File: config.mk
export PLATFORM = asap7
export DESIGN_NAME = line_clear
export DESIGN_NICKNAME = d
export VERILOG_FILES = /design/src/rtl/tetris_pkg.sv /design/src/rtl/line_clear.sv
export SDC_FILE = /design/constraint.sdc
export NUM_CORES = 1
export LEC_CHECK = 0
export BUFFER_PORTS_ARGS = -buffer_cell BUFx2_ASAP7_75t_R
export CORE_MARGIN = 1.2
export CORE_UTILIZATION = 35
export CORNER = BC
export DETAILED_ROUTE_END_ITERATION = 16
export PLACE_DENSITY_LB_ADDON = 0.3
export SKIP_CTS_REPAIR_TIMING = 1
export SLEW_MARGIN = 40
export SYNTH_ARGS = -nofsm -noshare
export SYNTH_HDL_FRONTEND = slang
export SYNTH_SLANG_ARGS = --single-unit
File: constraint.sdc
# times in ps, capacitances in fF
create_clock -name clk -period 231 [get_ports clk]
set_clock_uncertainty 10 [all_clocks]
set_input_delay 11.55 -clock clk [delete_from_list [all_inputs] [get_ports clk]]
set_output_delay 11.55 -clock clk [all_outputs]
set_load 2 [all_outputs]
File: src/rtl/tetris_pkg.sv
// Shared board geometry, row type and line-clear FSM state encoding.
package tetris_pkg;

  localparam int unsigned ROWS = 20;
  localparam int unsigned COLS = 20;

  typedef logic [COLS-1:0] row_t;

  typedef enum logic [2:0] {
    IDLE,
    READ,
    WRITE,
    FILL,
    DONE
  } state_t;

endpackage

File: src/rtl/line_clear.sv
// Line-clear engine: scans the board bottom-up and drops non-full rows
// down over removed full rows, then zero-fills the vacated top rows.
module line_clear
  import tetris_pkg::*;
#(
  parameter int unsigned ROWS = tetris_pkg::ROWS,
  parameter int unsigned COLS = tetris_pkg::COLS
) (
  input  logic            clk,
  input  logic            reset_n,
  input  logic            start,
  output logic            busy,
  output logic            done,
  output logic [4:0]      lines_cleared,
  output logic [4:0]      mem_rowid,
  output logic            mem_wnr,
  output logic [COLS-1:0] mem_wdata,
  input  logic [COLS-1:0] mem_rdata
);

  localparam logic [4:0] LAST_ROW = 5'(ROWS - 1);

  state_t          state_q, state_d;
  logic [4:0]      rd_q, rd_d;
  logic [4:0]      wr_q, wr_d;
  logic [4:0]      lc_q, lc_d;
  logic [COLS-1:0] row_buf_q, row_buf_d;
  logic            row_full;

  assign row_full      = (mem_rdata == '1);
  assign busy          = (state_q != IDLE);
  assign done          = (state_q == DONE);
  assign lines_cleared = lc_q;

  // State, pointers, clear count and row buffer registers.
  always_ff @(posedge clk or negedge reset_n) begin
    if (!reset_n) begin
      state_q   <= IDLE;
      rd_q      <= LAST_ROW;
      wr_q      <= LAST_ROW;
      lc_q      <= '0;
      row_buf_q <= '0;
    end else begin
      state_q   <= state_d;
      rd_q      <= rd_d;
      wr_q      <= wr_d;
      lc_q      <= lc_d;
      row_buf_q <= row_buf_d;
    end
  end

  // Next-state, pointer updates and memory port drive.
  // Row 0 ends the scan instead of decrementing, so pointers never wrap;
  // on exit wr already addresses the highest row left to zero-fill.
  always_comb begin
    state_d   = state_q;
    rd_d      = rd_q;
    wr_d      = wr_q;
    lc_d      = lc_q;
    row_buf_d = row_buf_q;
    mem_rowid = '0;
    mem_wnr   = 1'b0;
    mem_wdata = '0;
    unique case (state_q)
      IDLE: begin
        if (start) begin
          rd_d    = LAST_ROW;
          wr_d    = LAST_ROW;
          lc_d    = '0;
          state_d = READ;
        end
      end
      READ: begin
        mem_rowid = rd_q;
        row_buf_d = mem_rdata;
        if (row_full) begin
          lc_d = lc_q + 5'd1;
          if (rd_q == '0) state_d = FILL;
          else            rd_d    = rd_q - 5'd1;
        end else if (rd_q == wr_q) begin
          if (rd_q == '0) begin
            state_d = (lc_q != '0) ? FILL : DONE;
          end else begin
            rd_d = rd_q - 5'd1;
            wr_d = wr_q - 5'd1;
          end
        end else begin
          state_d = WRITE;
        end
      end
      WRITE: begin
        mem_rowid = wr_q;
        mem_wnr   = 1'b1;
        mem_wdata = row_buf_q;
        wr_d      = wr_q - 5'd1;
        if (rd_q == '0) begin
          state_d = FILL;
        end else begin
          rd_d    = rd_q - 5'd1;
          state_d = READ;
        end
      end
      FILL: begin
        mem_rowid = wr_q;
        mem_wnr   = 1'b1;
        if (wr_q == '0) state_d = DONE;
        else            wr_d    = wr_q - 5'd1;
      end
      DONE: begin
        state_d = IDLE;
      end
      default: begin
        state_d = IDLE;
      end
    endcase
  end

endmodule

* Word level (Yosys, flattened, before mapping)
Index checks and enable logic that the tools add are counted.
Storage, ports and cells: word-level logic and storage cells 62, input port bits 23, bits in registers 38
Cells by class: $add $sub $neg 3, muxes and demuxes 25, reductions and logical operators 13, equal/unequal tests 16
Operators with widths (number):
- two-way mux 5 bit | 10
- two-way mux 3 bit | 7
- equality test 20 bit (second input constant) | 1
- two-way mux 20 bit | 1
- one-hot mux 5 bit (2 select lines) | 2
- one-hot mux 5 bit (4 select lines) | 1
- one-hot mux 5 bit (3 select lines) | 1
- inequality test 2 bit (second input constant) | 7
- one-hot mux 3 bit (4 select lines) | 1
- logical NOT 5 bit | 2
- subtractor 5 x 1 -> 5 bit (second input constant) | 2
- inequality test 3 bit (second input constant) | 3
- equality test 3 x 2 -> 1 bit (second input constant) | 2
- AND reduction 3 bit | 2
- AND reduction 6 bit | 1
- nonzero test 3 bit | 2
- adder 5 x 1 -> 5 bit (second input constant) | 1
- equality test 5 bit | 1
- nonzero test 5 bit | 1
- AND reduction 4 bit | 1
- nonzero test 4 bit | 1
- equality test 3 x 1 -> 1 bit (second input constant) | 1
- equality test 3 bit (second input constant) | 1
- logical NOT 3 bit | 1
- 4 further kinds | 4

* Logic depth before layout (Yosys ltp)
Gate-level depths: netlist of the first run.
depth in word-level cells 6, mapped depth 7, depth with buffers taken out 7

* Worst setup path before layout of the first run
Ideal clock, no wire load.
path kind flip-flop to flip-flop, from register rd_q[4], to register rd_q[3], required time 206.2 ps, arrival time 189.3 ps, setup slack 16.8 ps, stages on the path, launching flop included 7, period minus slack after synthesis 214.2 ps, setup time 14.8 ps, cell sequence DFFASRHQNx1 -> XNOR2x1 -> AND5x2 -> AO21x2 -> OA211x2 -> AND3x2 -> AO221x2
Between the ends: longest elaborated chain between the ends 5, elaborated cells on any way between the ends 8, those cells by class eq/ne (2); mux (4); reduce/logical (2)
RTL lines:
- start: declaration | RTL line line_clear.sv:24 | logic [4:0] rd_q, rd_d;
- start signal: assignment | RTL line line_clear.sv:45 | rd_q <= rd_d;
- logical NOT 5 bit | RTL line line_clear.sv:78, line_clear.sv:81, line_clear.sv:96
- two-way mux 5 bit (3 in series)
- one-hot mux 5 bit (3 select lines)
Several ways; a longest one is shown, not always the timed one. The select of a mux whose other input is x is not followed. A chain may end at the register's enable or synchronous reset.

* Worst setup path in the final report of the first run
from register rd_q[0], to register rd_q[3]
Between the ends: longest elaborated chain between the ends 5, elaborated cells on any way between the ends 9, those cells by class add/sub (1); eq/ne (2); mux (4); reduce/logical (2)
RTL lines:
- subtractor 5 x 1 -> 5 bit / logical NOT 5 bit (equally long branches)
- two-way mux 5 bit | RTL line line_clear.sv:78, line_clear.sv:81, line_clear.sv:96
- two-way mux 5 bit | RTL line line_clear.sv:80 | end else if (rd_q == wr_q) begin
- two-way mux 5 bit | RTL line line_clear.sv:76 | if (row_full) begin
- one-hot mux 5 bit (3 select lines) | RTL line line_clear.sv:64 | unique case (state_q)
Several ways; a longest one is shown, not always the timed one. The select of a mux whose other input is x is not followed.

==> impl_metrics.toml, run 1 <==
[status]
status = "complete, no violations"

[place]
place_congestion = 0.5764
dp_hpwl_um = 575.9
dp.cells = 406
portBuffers = 55
place_area_um2 = 42.12

[cells_and_area]
final_common_cell = "BUFx2"
layout_common_cells = "126 x BUFx2, 44 x NOR2x1, 38 x DFFASRHQNx1, 38 x TIEHIx1, 25 x AO21x1"
antenna_cells = 0
fin_nets = 442
final-seq-area_um2 = 14.41
area_delta_synth_final_pct = 44.09
final_util = 0.5293
fin_area_um2 = 48.89
fillers = 540
fin_cells = 490
multi_input_area_um2 = 17.83
drive_gt1_frac = 0.4667

[logic_synthesis]
syn_inst = 240
synth_xor_area_frac = 0.03395
yosysUniqueCellTypes = 38
ys_ff_latch = 38
seq_area_frac_synth = 0.4246
synth_ff_type = "DFFASRHQNx1"
async_reset_ff_frac = 1.000
synth_comb_area_leader = "simple AND/OR/NAND/NOR gates"
ys_warn_count = 1
syn_area_per_cell_um2 = 0.1414
synth_fa_ha_area_frac = 0
synth_compound_area_frac = 0.2089
synthSimpleGateAreaFrac = 0.2793
syn_area_um2 = 33.93

[setup_path]
path_max_fanout = 6
worstPathArrival_ps = 245
crit_buf_inv = 0
max_stage_delay_ps = 61
critPathKind = "reg2reg"
crit_family = "flip-flops"
start_kind = "register"
slowest_stage = "DFFASRHQNx1"
end_kind = "register"
worstPathRequired_ps = 248
path_cells = "XNOR2x1, AND5x2, AO21x2, OA211x2, AND3x2, AO221x2"

[timing]
hold_viol_final = 0
post-route-period-util = 0.9845
max_slew_margin = 0.6338
final-setup-viol-count = 0
drv_slew = 0
clock.fmax_mhz = 4397
fin_crit_ps = 227.4
tightest_slew_ps = 117.2

[floorplan]
chipHeight_um = 12.25
die_x_um = 12.25
core_um2 = 92.36
io_pins = 56
rows = 35
die_area_um2 = 149.9
start_util = 0.3673

[clocking]
cts_tree = "built"
clock_latency_ps = 39
cts-root-buf = "BUFx2"
cts_sinks = 38
path_clk_slew_ps = 28
cts_buffers = 5
htreeDepth = 2
cts_buffer_depth = 2

[global_routing]
grt_remaining_overflow = 0
grt_pass1_wl_um = 1185
grt_max_degree = 41
grt_usage = 0.06053
grt_pass1_vias = 2406

[drt]
vias = 2969
ant_nets = 0
wl_m3_um = 412
viasPerCell = 6.059
drt-total-wl_um = 815
drc_errors = 0
initialDrtViolationCount = 104
drtPass1Iterations = 4
wl_m2_um = 301
avgRoutedWirePerCell_um = 1.663
wl_m4_um = 58

[min_path]
hold_path_class = "in2async"

[power_and_ir_drop]
totalPowerFinal_mw = 1.755
max-vdd-ir-drop_v = 0.008187
p_per_area_mw_per_mm2 = 35910
leakage_nw = 25.05

[run]
maxCapViolCount = 0
-- logic make-up (layout without fill, tap and decap cells) --
logic type / after synthesis / in the layout
xor+xnor: 7 / 7
buf+inv: 30 / 173
compound gates: 63 / 63
flops: 38 / 38
other cells: 1 / 38
simple gates: 101 / 101
-- sequential cells by signal, indices dropped and copies added, names as in the netlist --
name / cells
lines_cleared: 5
wr_q: 5
row_buf_q: 20
rd_q: 5
state_q: 3
-- layer usage --
metal,share of wire,track usage,vias up
M1,-,-,1149
M2,0.37,0.1388,1595
M3,0.51,0.1155,173
M4,0.071,0.01517,52
M5,0.053,0.02715,0
M6,0,0,0
M7,0,0,-
-- per-stage QoR --
step | hold WS (ps) | setup TNS (ps) | setup WS [ps]
after floorplan | -24.24 | 0 | 16.83
after global placement | 17.35 | 0 | 12.51
after detailed placement | 17.69 | 0 | 10.75
after CTS | -28.90 | -495.6 | -29.99
after global routing | 2.544 | -0.2933 | -0.2120
final | 0.8515 | 0 | 3.577
-- synth_stat cells, types with 2 or more instances --
library cell / number / area share
XNOR2x2: 5 / 0.024
AO32x1: 5 / 0.017
AND4x1: 6 / 0.018
AND3x2: 2 / 0.0060
INVx1: 19 / 0.024
OAI21x1: 3 / 0.010
AO21x1: 25 / 0.064
AND4x2: 2 / 0.0069
NAND2x1: 16 / 0.041
OA211x2: 4 / 0.014
AO221x1: 2 / 0.0086
AO21x2: 2 / 0.0060
AND5x1: 2 / 0.0069
XNOR2x1: 2 / 0.010
OR3x1: 3 / 0.0077
OA21x2: 8 / 0.024
OAI22x1: 5 / 0.021
OA22x2: 2 / 0.0086
AND2x2: 5 / 0.013
OR2x2: 4 / 0.010
BUFx2: 8 / 0.017
DFFASRHQNx1: 38 / 0.42
NOR2x1: 45 / 0.12
OR5x1: 2 / 0.0069
AND3x1: 10 / 0.026
AOI21x1: 2 / 0.0069
BUFx6f: 2 / 0.0086
-- worst paths after layout --
check / from / end / slack (ps) / cells past startpoint
max: rd_q[0] / rd_q[3] / 4 / 6
min: reset_n / wr_q[2] / 0.9 / 3
max reg2reg: rd_q[0] / rd_q[3] / 4 / 6
min reg2reg: lines_cleared[1] / lines_cleared[1] / 35 / 1
max in group asynchronous: reset_n / row_buf_q[4] / 155 / 4
min in group clk: mem_rdata[2] / row_buf_q[2] / 9 / 5
-- report_power, final --
group          internal [mW]  switching (mW)
sequential             0.376           0.104
clock                 0.0810          0.0892
combinational          0.568           0.536
total                   1.03           0.730
-- area by class of cell --
cell class	instances	share of cell area
inverters	20	0.01849
repair buffers	145	0.2288
multi-input cells	171	0.3647
tie cells	38	0.03400
flip-flops and latches	38	0.2947
clock inverters	1	0.001789
well taps	70	0.04175
clock buffers	7	0.01581
-- tightest hold or removal path: stages --
cell	delay, ps
BUFx2	10
BUFx2	11
BUFx2	43
Note: power is estimated with default switching activity, not from simulation.
==> inputs of run 2 (changes only) <==
==> constraint.sdc (replaced) <==
# times in ps, capacitances in fF
create_clock -name clk -period 205 [get_ports clk]
set_clock_uncertainty 10 [all_clocks]
set_input_delay 10.25 -clock clk [delete_from_list [all_inputs] [get_ports clk]]
set_output_delay 10.25 -clock clk [all_outputs]
set_load 2 [all_outputs]
==> run 2 against run 1 <==
Net effect: the flow now finishes with violations (setup timing); sequential share of layout area decreased by 1.6 points; first-iteration DRC count is 0.96% lower; clock power is 15% higher; combinational power up 19%; routed wire length rose by 3.7%; worst hold slack gained 0.14 ps; global-route usage increased by 0.12 points; final cell count is 4.3% higher; non-clock buffer count increased by 22; power up 16%; count of clock-buffer cells in the layout is the same; critical path depth unchanged; largest power group unchanged.
==> impl_metrics.toml, run 2 (synthesis gave the netlist of run 1 again) <==
[min_path]
hold_path_class = "in2reg"
whs_path_depth = 4
min_from = "start"
holdPathEnd = "lines_cleared[0]"

[cells_and_area]
fillers = 459
fin_nets = 464
drive_gt1_frac = 0.4989
top_register = "row_buf_q"
layout_common_cells = "106 x BUFx2, 58 x BUFx3, 44 x NOR2x1, 38 x DFFASRHQNx1, 38 x TIEHIx1"
multi_input_area_um2 = 18.05
fin_cells = 511
final_common_cell = "BUFx2"
fin_area_um2 = 51.69
largest_reg_flops = 20
antenna_cells = 0
final-seq-area_um2 = 14.41
area_delta_synth_final_pct = 52.34
final_util = 0.5596

[drt]
drtPass1Iterations = 3
avgRoutedWirePerCell_um = 1.654
ant_nets = 0
initialDrtViolationCount = 103
viasPerCell = 5.879
vias = 3004
drc_errors = 0
wl_m2_um = 309
drt-total-wl_um = 845
wl_m3_um = 437
wl_m4_um = 53

[setup_path]
start_kind = "register"
reg2reg_slack_ps = -5
worstPathRequired_ps = 185
ff2ff_path_depth = 6
path_max_fanout = 15
end_kind = "output port"
worstPathArrival_ps = 198
worstReg2RegStart = "rd_q[4]"
worstReg2RegEnd = "rd_q[3]"
critPathKind = "reg2out"

[place]
place_congestion = 0.5639
place_area_um2 = 43.87
post-place-ws_ps = -0.7661
portBuffers = 55
dp.cells = 424
dp_hpwl_um = 578.9

[floorplan]
start_util = 0.3673
die_area_um2 = 149.9
chipHeight_um = 12.25
rows = 35
core_um2 = 92.36
io_pins = 56
die_x_um = 12.25

[power_and_ir_drop]
switching_share = 0.4015
p_per_area_mw_per_mm2 = 39390
totalPowerFinal_mw = 2.036
switching_power_mw = 0.8174
clkPwrFrac = 0.096
internal_power_mw = 1.218
seq_power_share = 0.260
max-vdd-ir-drop_v = 0.008415
leakage_nw = 28.59
combPwrFrac = 0.644

[timing]
max_slew_margin = 0.6968
clock.fmax_mhz = 4585
drv_slew = 0
fin_ws_ps = -13.10
post-route-period-util = 1.064
rsz0062_at_grt = "yes"
tightest_slew_ps = 97.03
fin_hold_ws_ps = 0.9924
hold_viol_final = 0
final-setup-viol-count = 31
fin_crit_ps = 218.1
tns_ps = -220.3

[clocking]
cts_buffer_depth = 2
cts_sinks = 38
cts_buffers = 5
cts-root-buf = "BUFx2"
cts_tree = "built"
clock_latency_ps = 40
htreeDepth = 2
path_clk_slew_ps = 26

[global_routing]
grt_max_degree = 41
grt_usage = 0.06173
grt_pass1_wl_um = 1202
grt_pass1_vias = 2527
grt_remaining_overflow = 0

[status]
status = "finished, violations left"
violations = "setup timing"

[run]
maxCapViolCount = 0
[run 2: changes by cell type in the layout (fill, tap and decap cells not counted), moves of 2 or more]
cell	change
BUFx3	+39
NAND2x2	+2
NAND2x1	-2
BUFx6f	+2
BUFx2	-20
[run 2: final cells by class]
type	instances	share of cell area
clock buffers	7	0.01608
repair buffers	167	0.2666
well taps	70	0.03949
tie cells	38	0.03216
multi-input cells	171	0.3492
flip-flops and latches	38	0.2787
inverters	20	0.01777
[run 2: worst max path at each step]
stage / slack (ps) / endpoint / start
finish: -13 / mem_wdata[15] / state_q[2]
global placement: 1 / rd_q[3] / rd_q[2]
detailed placement: -0.8 / rd_q[3] / rd_q[1]
global route: -19 / mem_wdata[5] / state_q[2]
CTS: -41 / mem_wdata[19] / state_q[1]
floorplan: -9 / rd_q[3] / rd_q[4]
[run 2: power groups by stage]
stage | Clock (mW) | Combinational [mW] | Sequential [mW]
after floorplan | 0 | 0.842 | 0.551
after global placement | 0 | 1.15 | 0.544
after detailed placement | 0 | 1.16 | 0.543
after CTS | 0.196 | 1.16 | 0.536
after global routing | 0.203 | 1.37 | 0.538
final | 0.195 | 1.31 | 0.530
[run 2: worst max-delay path: stages (launching register included)]
cell and delay, ps:
DFFASRHQNx1 56, NAND2x1 21, INVx2 13, NAND2x2 17, BUFx12f 19, NOR2x1 10, BUFx3 16
[run 2: routing by layer]
layer	vias up	global-route usage	part of all wire
M7	-	0	0
M6	0	0	0
M5	0	0.02468	0.053
M4	41	0.01623	0.063
M3	133	0.1236	0.52
M2	1637	0.1364	0.37
M1	1193	-	-
